File: config.mk
export PLATFORM = ihp-sg13g2
export DESIGN_NAME = byteena_write_arbiter
export DESIGN_NICKNAME = d
export VERILOG_FILES = /design/src/rtl/byteena_write_arbiter.sv
export SDC_FILE = /design/constraint.sdc
export NUM_CORES = 1
export LEC_CHECK = 0
export BUFFER_PORTS_ARGS = -buffer_cell sg13g2_buf_2
export CORE_UTILIZATION = 47
export CTS_BUF_LIST = sg13g2_buf_8
export CTS_CLUSTER_SIZE = 6
export DETAILED_ROUTE_END_ITERATION = 8
export HOLD_SLACK_MARGIN = 0.06
export PLACE_DENSITY = 0.82
export SYNTH_ARGS = -nofsm -noshare
export SYNTH_HDL_FRONTEND = slang
export SYNTH_SLANG_ARGS = --single-unit
File: constraint.sdc
create_clock -name clk -period 2.3 [get_ports clk]
set_input_delay 0.345 -clock clk [delete_from_list [all_inputs] [get_ports clk]]
set_output_delay 0.345 -clock clk [all_outputs]
set_load 0.005 [all_outputs]
File: src/rtl/byteena_write_arbiter.sv
// Two-requester round-robin arbiter owning a byte-lane register.
// Optional BYTEENA_ARB_STATS_EN adds gcnt0/gcnt1 grant counters.
//
// Ports:
//   clk, resetn            clock, async active-low reset
//   req0/be0/wdata0        requester 0 request, lane mask, data
//   req1/be1/wdata1        requester 1 request, lane mask, data
//   gnt0, gnt1             one-cycle grants (decoded from state reg)
//   byteena                lanes written this cycle (granted be, else 0)
//   q                      stored register contents
//   busy                   FSM not idle
//   gcnt0, gcnt1           8-bit wrapping grant counters (stats only)
module byteena_write_arbiter #(
  parameter int NBYTES = 2,
  parameter logic [8*NBYTES-1:0] RESET_VAL = '0
) (
  input  logic                clk,
  input  logic                resetn,
  input  logic                req0,
  input  logic [NBYTES-1:0]   be0,
  input  logic [8*NBYTES-1:0] wdata0,
  input  logic                req1,
  input  logic [NBYTES-1:0]   be1,
  input  logic [8*NBYTES-1:0] wdata1,
  output logic                gnt0,
  output logic                gnt1,
  output logic [NBYTES-1:0]   byteena,
  output logic [8*NBYTES-1:0] q,
  output logic                busy
`ifdef BYTEENA_ARB_STATS_EN
  ,
  output logic [7:0]          gcnt0,
  output logic [7:0]          gcnt1
`endif
);

  localparam int W = 8 * NBYTES;

  typedef enum logic [1:0] {
    IDLE = 2'b00,
    GNT0 = 2'b01,
    GNT1 = 2'b10
  } state_t;

  state_t       state;
  state_t       state_nxt;
  logic         last;
  logic         last_nxt;
  logic [W-1:0] wsel;

  // The granted requester's own req is ignored: it is consumed
  // by the grant, so only the other side can chain back-to-back.
  always_comb begin
    state_nxt = IDLE;
    last_nxt  = last;
    case (state)
      IDLE: begin
        unique case (1'b1)
          req0 && req1:  state_nxt = last ? GNT0 : GNT1;
          req0 && !req1: state_nxt = GNT0;
          req1 && !req0: state_nxt = GNT1;
          default:       state_nxt = IDLE;
        endcase
      end
      GNT0: begin
        last_nxt = 1'b0;
        if (req1) state_nxt = GNT1;
      end
      GNT1: begin
        last_nxt = 1'b1;
        if (req0) state_nxt = GNT0;
      end
      default: state_nxt = IDLE;
    endcase
  end

  assign gnt0 = (state == GNT0);
  assign gnt1 = (state == GNT1);
  assign busy = gnt0 | gnt1;

  always_comb begin
    byteena = '0;
    wsel    = wdata0;
    unique case (1'b1)
      gnt0: byteena = be0;
      gnt1: begin
        byteena = be1;
        wsel    = wdata1;
      end
      default: byteena = '0;
    endcase
  end

  always_ff @(posedge clk or negedge resetn) begin
    if (!resetn) begin
      state <= IDLE;
      last  <= 1'b1;
      q     <= RESET_VAL;
    end else begin
      state <= state_nxt;
      last  <= last_nxt;
      for (int i = 0; i < NBYTES; i++) begin
        if (byteena[i]) q[8*i +: 8] <= wsel[8*i +: 8];
      end
    end
  end

`ifdef BYTEENA_ARB_STATS_EN
  always_ff @(posedge clk or negedge resetn) begin
    if (!resetn) begin
      gcnt0 <= '0;
      gcnt1 <= '0;
    end else begin
      if (gnt0) gcnt0 <= gcnt0 + 8'd1;
      if (gnt1) gcnt1 <= gcnt1 + 8'd1;
    end
  end
`endif

endmodule

File: ihp-sg13g2_excerpts/config.mk
# Excerpt of ihp-sg13g2/config.mk
# The design's config.mk overrides what is set with ?=.
export DONT_USE_CELLS += \
sg13g2_lgcp_1 \
sg13g2_sighold \
sg13g2_slgcp_1 \
sg13g2_dfrbp_2
export MIN_ROUTING_LAYER    ?= Metal2
export MAX_ROUTING_LAYER    ?= Metal5
File: ihp-sg13g2_excerpts/tech.lef
# Excerpt of ihp-sg13g2/lef/sg13g2_tech.lef
LAYER Metal2
  TYPE ROUTING ;
  DIRECTION VERTICAL ;
  PITCH 0.48 ;
  WIDTH 0.20 ;
END Metal2
LAYER Metal3
  TYPE ROUTING ;
  DIRECTION HORIZONTAL ;
  PITCH 0.42 ;
  WIDTH 0.20 ;
END Metal3
LAYER Metal4
  TYPE ROUTING ;
  DIRECTION VERTICAL ;
  PITCH 0.48 ;
  WIDTH 0.20 ;
END Metal4
LAYER Metal5
  TYPE ROUTING ;
  DIRECTION HORIZONTAL ;
  PITCH 0.42 ;
  WIDTH 0.20 ;
END Metal5
# Excerpt of ihp-sg13g2/lef/sg13g2_stdcell.lef
SITE CoreSite
  CLASS CORE ;
  SIZE 0.48 BY 3.78 ;
END CoreSite
File: ihp-sg13g2_excerpts/setRC.tcl
# Excerpt of ihp-sg13g2/setRC.tcl
# Resistance in kohm and capacitance in pF, per um of wire. Final timing uses extracted values instead.
set_layer_rc -layer Metal2 -resistance 2.53519E-03 -capacitance 1.69121E-04
set_layer_rc -layer Metal3 -resistance 1.54329E-03 -capacitance 1.82832E-04
set_layer_rc -layer Metal4 -resistance 6.31424E-04 -capacitance 1.66454E-04
set_layer_rc -layer Metal5 -resistance 6.84051E-04 -capacitance 8.57431E-05
set_wire_rc -signal -resistance 2.07259E-03 -capacitance 1.73072E-04
set_wire_rc -clock -resistance 2.48603E-03 -capacitance 1.44812E-04
File: ihp-sg13g2_excerpts/cells.lib
/* Excerpt of the cell library that the flow read, with its values unchanged. Cells: for some kinds
   of gate, the type with the most total area after synthesis (run 1). Some cells of the worst setup
   path after layout (run 1) are included. Some of that path's arcs have their delay table, with
   only the index points near the path's slews and loads. Other cells, attributes and tables are
   omitted. */
/* ihp-sg13g2/lib/sg13g2_stdcell_typ_1p20V_25C.lib */
library (sg13g2_stdcell_typ_1p20V_25C) {
  delay_model : table_lookup;
  capacitive_load_unit (1,pf);
  leakage_power_unit : "1pW";
  time_unit : "1ns";
  voltage_unit : "1V";
  nom_temperature : 25;
  nom_voltage : 1.2;
  operating_conditions (sg13g2_stdcell_typ_1p20V_25C) {
    process : 1;
    temperature : 25;
    voltage : 1.2;
  }
  lu_table_template (TIMING_DELAY_7x7ds1) {
    variable_1 : input_net_transition;
    variable_2 : total_output_net_capacitance;
  }
  cell (sg13g2_a221oi_1) {
    area : 14.5152;
    cell_leakage_power : 157.856;
    pin (Y) {
      direction : "output";
      function : "!((A1*A2)+(B1*B2)+C1)";
    }
    pin (A1) {
      direction : "input";
      capacitance : 0.00296655;
    }
    pin (A2) {
      direction : "input";
      capacitance : 0.00300247;
    }
    pin (B1) {
      direction : "input";
      capacitance : 0.00292453;
    }
    pin (B2) {
      direction : "input";
      capacitance : 0.00302059;
    }
    pin (C1) {
      direction : "input";
      capacitance : 0.0028559;
    }
  }
  cell (sg13g2_buf_2) {
    area : 9.072;
    pin (X) {
      direction : "output";
      function : "A";
      timing () {
        related_pin : "A";
        timing_sense : positive_unate;
        timing_type : combinational;
        cell_rise (TIMING_DELAY_7x7ds1) {
          index_1 ("0.0186, 0.0966, 0.174");
          index_2 ("0.001, 0.0468");
          values ( \
            "0.0560683, 0.126202", \
            "0.0935084, 0.164723", \
            "0.117733, 0.190429" \
          );
        }
      }
    }
    pin (A) {
      direction : "input";
      capacitance : 0.00261926;
    }
  }
  cell (sg13g2_dfrbpq_1) {
    area : 48.9888;
    cell_leakage_power : 510.516;
    pin (Q) {
      direction : "output";
      function : "IQ";
      timing () {
        related_pin : "CLK";
        timing_sense : non_unate;
        timing_type : rising_edge;
        cell_rise (TIMING_DELAY_7x7ds1) {
          index_1 ("0.0186, 0.0966");
          index_2 ("0.039, 0.0648, 0.108");
          values ( \
            "0.264872, 0.336742, 0.456284", \
            "0.303134, 0.374646, 0.494267" \
          );
        }
      }
    }
    pin (CLK) {
      direction : "input";
      capacitance : 0.00276968;
    }
    pin (D) {
      direction : "input";
      capacitance : 0.00141962;
    }
    pin (RESET_B) {
      direction : "input";
      capacitance : 0.00508666;
    }
    ff (IQ,IQN) {
      clear : "RESET_B'";
      clocked_on : "CLK";
      next_state : "D";
    }
  }
  cell (sg13g2_inv_1) {
    area : 5.4432;
    cell_leakage_power : 63.0032;
    pin (Y) {
      direction : "output";
      function : "!(A)";
      timing () {
        related_pin : "A";
        timing_sense : negative_unate;
        timing_type : combinational;
        cell_rise (TIMING_DELAY_7x7ds1) {
          index_1 ("0.0186, 0.0966");
          index_2 ("0.001, 0.0234, 0.039");
          values ( \
            "0.0205647, 0.0848969, 0.128137", \
            "0.0398334, 0.127379, 0.172342" \
          );
        }
      }
    }
    pin (A) {
      direction : "input";
      capacitance : 0.00286745;
    }
  }
  cell (sg13g2_mux2_1) {
    area : 18.144;
    cell_leakage_power : 246.339;
    pin (X) {
      direction : "output";
      function : "(!S*A0)+(S*A1)";
    }
    pin (A0) {
      direction : "input";
      capacitance : 0.00278055;
    }
    pin (A1) {
      direction : "input";
      capacitance : 0.00288461;
    }
    pin (S) {
      direction : "input";
      capacitance : 0.00505031;
    }
  }
  cell (sg13g2_nor2_1) {
    area : 7.2576;
    cell_leakage_power : 82.9235;
    pin (Y) {
      direction : "output";
      function : "!(A+B)";
    }
    pin (A) {
      direction : "input";
      capacitance : 0.00304068;
    }
    pin (B) {
      direction : "input";
      capacitance : 0.00291906;
    }
  }
  cell (sg13g2_nor2b_2) {
    area : 12.7008;
    pin (Y) {
      direction : "output";
      function : "!(A+!B_N)";
      timing () {
        related_pin : "B_N";
        timing_sense : positive_unate;
        timing_type : combinational;
        cell_rise (TIMING_DELAY_7x7ds1) {
          index_1 ("0.0186, 0.0966, 0.174");
          index_2 ("0.001, 0.0468");
          values ( \
            "0.0785573, 0.213982", \
            "0.116584, 0.252127", \
            "0.14183, 0.278166" \
          );
        }
      }
    }
    pin (A) {
      direction : "input";
      capacitance : 0.00567165;
    }
    pin (B_N) {
      direction : "input";
      capacitance : 0.00268047;
    }
  }
}
Use of the excerpt's cells after synthesis (run 1)
cells by type
  cell type         number  area (µm²)
  dfrbpq_1          19      930.8
  mux2_1            24      435.5
  a221oi_1          8       116.1
  inv_1             17      92.5
  nor2_1            11      79.8
  nor2b_2           2       25.4
  buf_2             2       18.1
  other types (11)  16      159.6
  total             99      1857.9

Worst setup path after layout (run 1), arc by arc
With extracted wires. A load is pins plus wire; the timer also models wire resistance, so a delay can differ from the table's value at that load.

start of the path
  path type = register -> output
  launch clock arrival = 0.1356 ns

arcs
  cell type  arc       edge in and out  wire delay to the input (ns)  slew at the input (ns)  fanout  load (pF)  cell delay (ns)
  dfrbpq_1   CLK to Q  rise to rise     0.0000                        0.0239                  7       0.0448     0.2833
  buf_1      A to X    rise to rise     0.0001                        0.1861                  8       0.0410     0.2221
  nor2b_2    B_N to Y  rise to rise     0.0005                        0.1727                  5       0.0185     0.1934
  a22oi_1    A2 to Y   rise to fall     0.0001                        0.0997                  2       0.0081     0.1120
  inv_1      A to Y    fall to rise     0.0001                        0.0766                  1       0.0046     0.0480
  buf_2      A to X    rise to rise     0.0000                        0.0372                  1       0.0082     0.0760

end of the path
  arrival = 1.0712 ns
  required time = 1.9550 ns
  setup slack = 0.8838 ns

==> results of run 1 <==
-- sequential cells by signal (all words and copies together), names as in the netlist --
signal and flops:
state 2, q 16, last 1
-- worst paths after layout --
path / slack [ns] / from / to
max in group asynchronous: 1.61 / resetn / q[8]$_DFFE_PN0P_
max reg2reg: 1.05 / state[0]$_DFF_PN0_ / q[14]$_DFFE_PN0P_
min in group asynchronous: 0.41 / resetn / state[0]$_DFF_PN0_
max: 0.88 / state[0]$_DFF_PN0_ / byteena[1]
min reg2reg: 0.29 / last$_DFFE_PN1P_ / state[0]$_DFF_PN0_
min: 0.29 / last$_DFFE_PN1P_ / state[0]$_DFF_PN0_
-- cell type report --
type,count,area [µm²]
clock buffers,5,118
clock inverters,1,5.44
fillers,179,1270
inverters,17,92.5
multi-input cells,57,773
flip-flops and latches,19,931
repair buffers,65,581
-- worst max-delay path, delay by kind of cell (launching register included) --
kind            cells  cell delay [ns]
buf+inv             3             0.35
flops               1             0.28
simple gates        1             0.19
compound gates      1             0.11
-- synthesized netlist by cell type, types with 2 or more instances --
cell type	instances	share of area (%)
nor2b_2	2	1.4
dfrbpq_1	19	50
nand3b_1	2	1.4
buf_1	2	0.78
nor2b_1	2	0.98
buf_2	2	0.98
nor2_1	11	4.3
inv_1	17	5.0
nand2b_1	2	0.98
mux2_1	24	23
buf_4	2	1.6
a221oi_1	8	6.3
-- metal layers --
metal,GRT usage [%],part of all wire (%),vias up
Metal5,0,0,-
Metal2,13.9,47,394
Metal4,0.157,0.44,0
Metal3,11.7,53,4
Metal1,-,-,480
-- power breakdown --
part | internal [mW] | switching, mW
Clock | 0.161 | 0.0801
Sequential | 0.652 | 0.0661
Combinational | 0.244 | 0.143
Total | 1.06 | 0.289
-- through the flow --
stage	setup WS, ns	instance area (µm²)	cells
4_1_cts	0.869	2500	164
3_3_place_gp	1.11	2380	158
2_1_floorplan	1.34	1860	99
6_report	0.884	2500	164
5_1_grt	0.776	2500	164
3_5_place_dp	1.02	2380	158
-- layout by cell type, fill, tap and decap left out, types with 2 or more instances in the layout --
cell       n
mux2_1    24
buf_8      5
nor2b_2    2
inv_1     18
buf_2     60
nand2b_1   2
dfrbpq_1  19
nor2_1    11
buf_1      5
nor2b_1    2
nand3b_1   2
a221oi_1   8
-- kinds of logic after synthesis --
kind of cell	count (synthesis)	share of synthesized area, %
mux	24	23.4
buf+inv	23	8.30
simple gates	22	10.4
flops	19	50.1
compound gates	11	7.81
==> results.json, run 1 <==
{
  "syn2layout_area_growth_pct": 34.6,
  "finalMaxSlewViolations": 0,
  "max_freq_ghz": 0.706,
  "insertion_delay_ns": 0.14,
  "core-area_mm2": 0.00377,
  "dr.first_iter.drc_count": 47,
  "overflow": 0,
  "postCtsSetupBuffers": 0,
  "vias": 878,
  "syn_avg_cell_area_um2": 18.8,
  "period_minus_slack_ns": 1.42,
  "layout.nets": 205,
  "cp_slowest_cell": "dfrbpq_1",
  "grt_pass1_vias": 1025,
  "routedWlPerCell_um": 24.8,
  "layout-drive-gt1-share_pct": 40.9,
  "ys.flop_type": "dfrbpq_1",
  "cts_tree": "built",
  "reg2reg_depth": 5,
  "holdBufCountCts": 0,
  "relSlewSlack_pct": 86.5,
  "yosysWarnings": 1,
  "die_height_um": 97.9,
  "htreeDepth": 2,
  "rows": 16,
  "wl_metal4_um": 18,
  "synth_seq_cells": 19,
  "fin_skew_ns": 0.000405,
  "synth_fp_nets": 139,
  "gp_congestion": 0.573,
  "final_hold_viol_count": 0,
  "wl_metal2_mm": 1.91,
  "fp.dieW_um": 97.9,
  "maxCapViolCount": 0,
  "post-route-util_pct": 66.3,
  "num_io_pins": 61,
  "peakVddDrop_mv": 3.26,
  "setup.worst_path.start_class": "flip-flop",
  "p_per_area_mw_per_mm2": 539,
  "drv_fanout": 0,
  "worstPathMaxFanout": 8,
  "arrival_ns": 1.07,
  "syn_area_mm2": 0.00186,
  "dp_hpwl_mm": 3.46,
  "synth_cell_types": 18,
  "tightestPinTransition_ns": 0.339,
  "yosysSeqAreaShare_pct": 50.1,
  "wl_metal3_mm": 2.14,
  "ant_nets": 0,
  "track_usage_pct": 6.38,
  "hold_path_class": "reg2reg",
  "cts_resized": 0,
  "max-clock-path-buffers": 2,
  "required_ns": 1.96,
  "min_path_cells": 1,
  "cts.sinks": 19,
  "min_period_over_period_pct": 61.6,
  "grt_pass1_wl_mm": 6.42,
  "grt_max_degree": 9,
  "dieArea_mm2": 0.00958,
  "wirelength_mm": 4.07,
  "portBuffers": 60,
  "fin_setup_tns_ns": 0,
  "diodes": 0,
  "antenna_found_initial": 0,
  "power_mw": 1.35,
  "drc_errors": 0,
  "path_class": "reg2out",
  "endpoint_kind": "output pin",
  "first_pass_iters": 4,
  "cpPeakStageDelay_ns": 0.28,
  "finalSetupViolCount": 0,
  "rsz0062_at_grt": "no",
  "cts-root-buf": "buf_8",
  "p_leak_nw": 99.5,
  "clkTransAtPathRegs_ns": 0.02,
  "status": "finished, final reports clean",
  "taps": 0,
  "holdWs_ns": 0.289,
  "initial_core_util_pct": 49.2,
  "synth_cells": 99,
  "cts_inserted_buffers": 5,
  "viasPerCell": 5.35,
  "crit_chain": "buf_1 -> nor2b_2 -> a22oi_1 -> inv_1 -> buf_2"
}
Note: power is estimated with default switching activity, not from simulation.
==> inputs of run 2 (changes only) <==
--- a/config.mk
+++ b/config.mk
@@ -5,13 +5,14 @@
 export SDC_FILE = /design/constraint.sdc
 export NUM_CORES = 1
 export LEC_CHECK = 0
+export ABC_AREA = 1
 export BUFFER_PORTS_ARGS = -buffer_cell sg13g2_buf_2
-export CORE_UTILIZATION = 47
+export CORE_UTILIZATION = 44
 export CTS_BUF_LIST = sg13g2_buf_8
 export CTS_CLUSTER_SIZE = 6
 export DETAILED_ROUTE_END_ITERATION = 8
 export HOLD_SLACK_MARGIN = 0.06
-export PLACE_DENSITY = 0.82
+export PLACE_DENSITY = 0.79
 export SYNTH_ARGS = -nofsm -noshare
 export SYNTH_HDL_FRONTEND = slang
 export SYNTH_SLANG_ARGS = --single-unit
==> constraint.sdc (replaced) <==
create_clock -name clk -period 1.2 [get_ports clk]
set_input_delay 0.18 -clock clk [delete_from_list [all_inputs] [get_ports clk]]
set_output_delay 0.18 -clock clk [all_outputs]
set_load 0.005 [all_outputs]
==> run 2 against run 1 <==
Compared with the run above: final cell count up 32%; combinational power up 71%; clock power up 94%; routed wire length up 19%; worst setup slack worse by 0.76 ns; sequential share of layout area down 2.0 points; critical path depth unchanged; sequential cell count unchanged.
==> results.json, run 2 <==
{
  "status": "finished, final reports clean",
  "viasPerCell": 5.30,
  "cts_tree": "built",
  "initial_core_util_pct": 46.7,
  "drv_fanout": 0,
  "placed_cells": 210,
  "holdWs_ns": 0.222,
  "cp_slowest_cell": "dfrbpq_1",
  "peakVddDrop_mv": 13.7,
  "grt_pass1_vias": 1186,
  "wirelength_mm": 4.86,
  "vias": 1144,
  "routedWlPerCell_um": 22.5,
  "clkTransAtPathRegs_ns": 0.02,
  "arrival_ns": 0.89,
  "holdBufCountCts": 0,
  "cp_common_cell": "buf_1",
  "yosysMostFrequentCell": "nand2_1",
  "taps": 0,
  "insertion_delay_ns": 0.14,
  "ff_latch_area_um2": 931,
  "p_leak_nw": 117,
  "cts-root-buf": "buf_8",
  "yosysSeqAreaShare_pct": 46.5,
  "synth_seq_cells": 19,
  "rsz0062_at_grt": "no",
  "max-clock-path-buffers": 2,
  "core-area_mm2": 0.00429,
  "crit_chain": "buf_1 -> nand2_2 -> buf_1 -> nand2b_1 -> buf_2",
  "synth_cell_types": 15,
  "period_minus_slack_ns": 1.07,
  "fillers": 249,
  "largest_reg_flops": 16,
  "post-route-util_pct": 61.6,
  "drc_errors": 0,
  "tightestPinTransition_ns": 0.224,
  "synth_cells": 143,
  "power_mw": 2.46,
  "dieArea_mm2": 0.0105,
  "p_per_area_mw_per_mm2": 930,
  "first_pass_iters": 4,
  "gp_congestion": 0.570,
  "diodes": 0,
  "portBuffers": 60,
  "num_io_pins": 61,
  "wl_metal3_mm": 2.24,
  "overflow": 0,
  "mostFrequentLayoutCell": "nand2_1",
  "instances_no_fill": 216,
  "wl_metal4_um": 65,
  "endpoint_kind": "output pin",
  "cts.sinks": 19,
  "cpPeakStageDelay_ns": 0.21,
  "final_hold_viol_count": 0,
  "fin_ws_ns": 0.127,
  "required_ns": 1.02,
  "syn2layout_area_growth_pct": 32.0,
  "max_freq_ghz": 0.932,
  "path_class": "reg2out",
  "final_cell_area_mm2": 0.00264,
  "rows": 17,
  "dp_hpwl_mm": 4.12,
  "fp.dieW_um": 102,
  "ys.flop_type": "dfrbpq_1",
  "layout.nets": 257,
  "fin_skew_ns": 0.000930,
  "worstPathMaxFanout": 8,
  "ant_nets": 0,
  "yosysWarnings": 1,
  "path_delay_family": "buffers and inverters",
  "cp_num_buf_inv": 3,
  "syn_avg_cell_area_um2": 14.0,
  "top_register": "q",
  "maxCapViolCount": 0,
  "syn_area_mm2": 0.00200,
  "synth_fp_nets": 183,
  "top_regs": "q x16, state x2, last x1",
  "fin_setup_tns_ns": 0,
  "setup.worst_path.start_class": "flip-flop",
  "yosys-top-cells-area": "dfrbpq_1 47%, nand2_1 24%, nand3_1 16%, buf_16 2.3%, buf_2 2.3%",
  "htreeDepth": 2,
  "cts_resized": 0,
  "finalSetupViolCount": 0,
  "antenna_found_initial": 0,
  "track_usage_pct": 6.87,
  "dr.first_iter.drc_count": 95,
  "cts_inserted_buffers": 5,
  "mostFrequentLayoutCells": "65 x nand2_1, 60 x buf_2, 36 x nand3_1",
  "wl_metal2_mm": 2.56,
  "relSlewSlack_pct": 91.1,
  "die_height_um": 102,
  "grt_pass1_wl_mm": 7.72,
  "grt_max_degree": 9,
  "placed_area_mm2": 0.00252,
  "min_period_over_period_pct": 89.4,
  "yosysTopAreaCell": "dfrbpq_1",
  "multi_input_area_um2": 893,
  "hold_path_class": "in2reg",
  "finalMaxSlewViolations": 0,
  "synth_top_area_share_pct": 46.5,
  "synth_commonest_cells": "65 x nand2_1, 36 x nand3_1, 19 x dfrbpq_1, 5 x buf_2",
  "dp_slack_ns": 0.256,
  "postCtsSetupBuffers": 0,
  "layout-drive-gt1-share_pct": 31.9
}
==> run 2: final timing paths <==
| kind | from | endpoint | slack [ns] | cells after the start |
|---|---|---|---|---|
| worst max-delay path | state[1]$_DFF_PN0_ | busy | 0.13 | 5 |
| worst min-delay path | req0 | state[0]$_DFF_PN0_ | 0.22 | 3 |
| worst max register to register | state[0]$_DFF_PN0_ | q[14]$_DFFE_PN0P_ | 0.24 | 7 |
| worst min register to register | q[6]$_DFFE_PN0P_ | q[6]$_DFFE_PN0P_ | 0.30 | 2 |
| max in group asynchronous | resetn | state[1]$_DFF_PN0_ | 0.66 | 2 |
| min in group asynchronous | resetn | q[4]$_DFFE_PN0P_ | 0.25 | 1 |
==> run 2: worst register-to-register path, stage by stage, from the launching register on <==
cell and delay [ns]:
dfrbpq_1 0.23, inv_8 0.04, buf_1 0.11, nand3_1 0.12, nand2_2 0.08, buf_1 0.13
nand2_1 0.08, nand2_1 0.04
==> run 2: final cells by class <==
type                       instances  area share, %
clock buffer                       5           4.46
timing repair buffer              76           25.0
multi-input combinational        111           33.8
sequential                        19           35.2
inverter                           4           1.30
clock inverter                     1          0.206
==> run 2: routing by layer <==
metal / GRT usage [%] / part of all wire (%)
Metal5: 0 / 0
Metal4: 0 / 1.3
Metal2: 17.7 / 53
Metal3: 10.7 / 46
==> run 2: cell families after synthesis <==
logic type             after synthesis  synth area share [%]
AOI/OAI and AO/OA                    2                  1.09
buffers and inverters               13                  8.88
DFF                                 19                  46.5
and+or+nand+nor                    109                  43.5
==> run 2: where the power goes <==
part / switching (mW) / internal [mW]
clock: 0.159 / 0.309
sequential: 0.0975 / 1.23
combinational: 0.328 / 0.334
total: 0.584 / 1.87
==> inputs of run 3 (changes only) <==
--- a/config.mk
+++ b/config.mk
@@ -7,12 +7,13 @@
 export LEC_CHECK = 0
 export ABC_AREA = 1
 export BUFFER_PORTS_ARGS = -buffer_cell sg13g2_buf_2
-export CORE_UTILIZATION = 44
+export CORE_ASPECT_RATIO = 1.4
+export CORE_UTILIZATION = 35
 export CTS_BUF_LIST = sg13g2_buf_8
 export CTS_CLUSTER_SIZE = 6
 export DETAILED_ROUTE_END_ITERATION = 8
 export HOLD_SLACK_MARGIN = 0.06
-export PLACE_DENSITY = 0.79
+export PLACE_DENSITY = 0.65
 export SYNTH_ARGS = -nofsm -noshare
 export SYNTH_HDL_FRONTEND = slang
 export SYNTH_SLANG_ARGS = --single-unit
==> run 3 against run 2 <==
Compared with the run above: critical path depth decreased by 1; final cell count unchanged; count of clock-buffer cells in the layout unchanged; sequential power about the same; largest cell class unchanged; routed wire length decreased by 1.6%; via count decreased by 3.1%; global-route usage decreased by 1.2 points; non-clock buffer count unchanged; hold slack got worse by 0.0097 ns; sequential share of layout area unchanged.
==> results.json, run 3 (synthesis gave the netlist of run 2 again) <==
{
  "track_usage_pct": 5.69,
  "rsz0062_at_grt": "no",
  "cp_slowest_cell": "dfrbpq_1",
  "setup.worst_path.start_class": "flip-flop",
  "layout-drive-gt1-share_pct": 31.9,
  "dp_hpwl_mm": 4.07,
  "fin_skew_ns": 0.000890,
  "overflow": 0,
  "taps": 0,
  "viasPerCell": 5.13,
  "p_per_area_mw_per_mm2": 923,
  "first_pass_iters": 4,
  "core-area_mm2": 0.00551,
  "power_frac_comb_pct": 26.5,
  "cp-startpoint": "state[1]$_DFF_PN0_",
  "path_class": "reg2out",
  "ant_nets": 0,
  "min-delay-start": "req0",
  "drv_fanout": 0,
  "final_cell_area_mm2": 0.00264,
  "ff_latch_area_um2": 931,
  "htreeDepth": 2,
  "die_height_um": 124,
  "cts_resized": 0,
  "hold_path_class": "in2reg",
  "layout.nets": 257,
  "mostFrequentLayoutCells": "65 x nand2_1, 60 x buf_2, 36 x nand3_1",
  "cts_inserted_buffers": 5,
  "dr.first_iter.drc_count": 46,
  "crit_chain": "buf_1 -> nand3_1 -> nand2_2 -> buf_2",
  "p_sw_share_pct": 23.2,
  "postCtsSetupBuffers": 0,
  "initial_core_util_pct": 36.3,
  "gp_congestion": 0.550,
  "num_io_pins": 61,
  "cpPeakStageDelay_ns": 0.25,
  "antenna_found_initial": 0,
  "rrSetupSlack_ns": 0.21,
  "wirelength_mm": 4.78,
  "largest_reg_flops": 16,
  "fp.dieW_um": 98.9,
  "arrival_ns": 0.90,
  "max-clock-path-buffers": 2,
  "finalSetupViolCount": 0,
  "placed_area_mm2": 0.00252,
  "multi_input_area_um2": 893,
  "worstPathMaxFanout": 8,
  "mostFrequentLayoutCell": "nand2_1",
  "maxCapViolCount": 0,
  "cts-root-buf": "buf_8",
  "cts.sinks": 19,
  "max_freq_ghz": 0.928,
  "tightestPinTransition_ns": 0.224,
  "min_path_cells": 3,
  "status": "finished, final reports clean",
  "grt_pass1_wl_mm": 7.34,
  "period_minus_slack_ns": 1.08,
  "insertion_delay_ns": 0.14,
  "power_frac_seq_pct": 54.3,
  "rows": 23,
  "reg2reg_depth": 6,
  "reg2reg_from": "state[1]$_DFF_PN0_",
  "endpoint_kind": "output pin",
  "r2r-end": "q[2]$_DFFE_PN0P_",
  "internal-power_mw": 1.87,
  "finalMaxSlewViolations": 0,
  "top_register": "q",
  "placed_cells": 210,
  "top_regs": "q x16, state x2, last x1",
  "grt_pass1_vias": 1157,
  "drc_errors": 0,
  "final_hold_viol_count": 0,
  "min_period_over_period_pct": 89.8,
  "fillers": 361,
  "relSlewSlack_pct": 91.1,
  "dieArea_mm2": 0.0123,
  "clkTransAtPathRegs_ns": 0.02,
  "holdBufCountCts": 0,
  "routedWlPerCell_um": 22.1,
  "grt_max_degree": 9,
  "cts_tree": "built",
  "instances_no_fill": 216,
  "required_ns": 1.02,
  "p_sw_mw": 0.565,
  "syn2layout_area_growth_pct": 32.0,
  "vias": 1108,
  "diodes": 0,
  "endpoint": "byteena[0]",
  "p_leak_nw": 189,
  "peakVddDrop_mv": 14.6,
  "clkPwrFrac_pct": 19.1,
  "portBuffers": 60,
  "fin_setup_tns_ns": 0
}
## run 3: cell counts in the layout (fill, tap and decap cells not counted)
Identical to the previous run, type by type.
## run 3: area by class of cell
type	instances	share of cell area (%)
timing repair buffer	76	25.0
clock inverter	1	0.206
sequential	19	35.2
inverter	4	1.30
multi-input combinational	111	33.8
clock buffer	5	4.46
## run 3: critical path: cells and delay by family, from the launching register on
family        cells  cell delay (ns)
flops             1             0.25
buf+inv           2             0.28
simple gates      2             0.23
## run 3: routing by layer
layer,vias to the layer above,global-route usage [%],wire (µm)
Metal1,625,-,-
Metal2,463,14.2,2590
Metal3,20,9.04,2100
Metal4,0,0,100
Metal5,-,0,0
## run 3: worst min path at each step
stage	slack [ns]	end
after floorplan	0.26	state[0]$_DFF_PN0_
after global placement	0.29	state[0]$_DFF_PN0_
after detailed placement	0.29	state[0]$_DFF_PN0_
after CTS	0.20	state[0]$_DFF_PN0_
after global routing	0.22	state[0]$_DFF_PN0_
final	0.21	state[0]$_DFF_PN0_
## run 3: power groups by stage
stage               clock network (mW)  registers (mW)  logic, mW
floorplan                            0            1.32      0.360
global placement                     0            1.34      0.654
detailed placement                   0            1.33      0.659
CTS                              0.477            1.33      0.662
global route                     0.499            1.35      0.734
finish                           0.467            1.32      0.646
## run 3: stage by stage
step                      worst slack [ns]  utilization (%)  power [mW]  hold WS (ns)
after floorplan                      0.370                -        1.68         0.264
after global placement               0.264             45.7        1.99         0.288
after detailed placement             0.211             45.7        1.99         0.288
after CTS                            0.105             48.0        2.47         0.204
after global routing               0.00738             48.0        2.59         0.224
final                                0.123             48.0        2.44         0.212
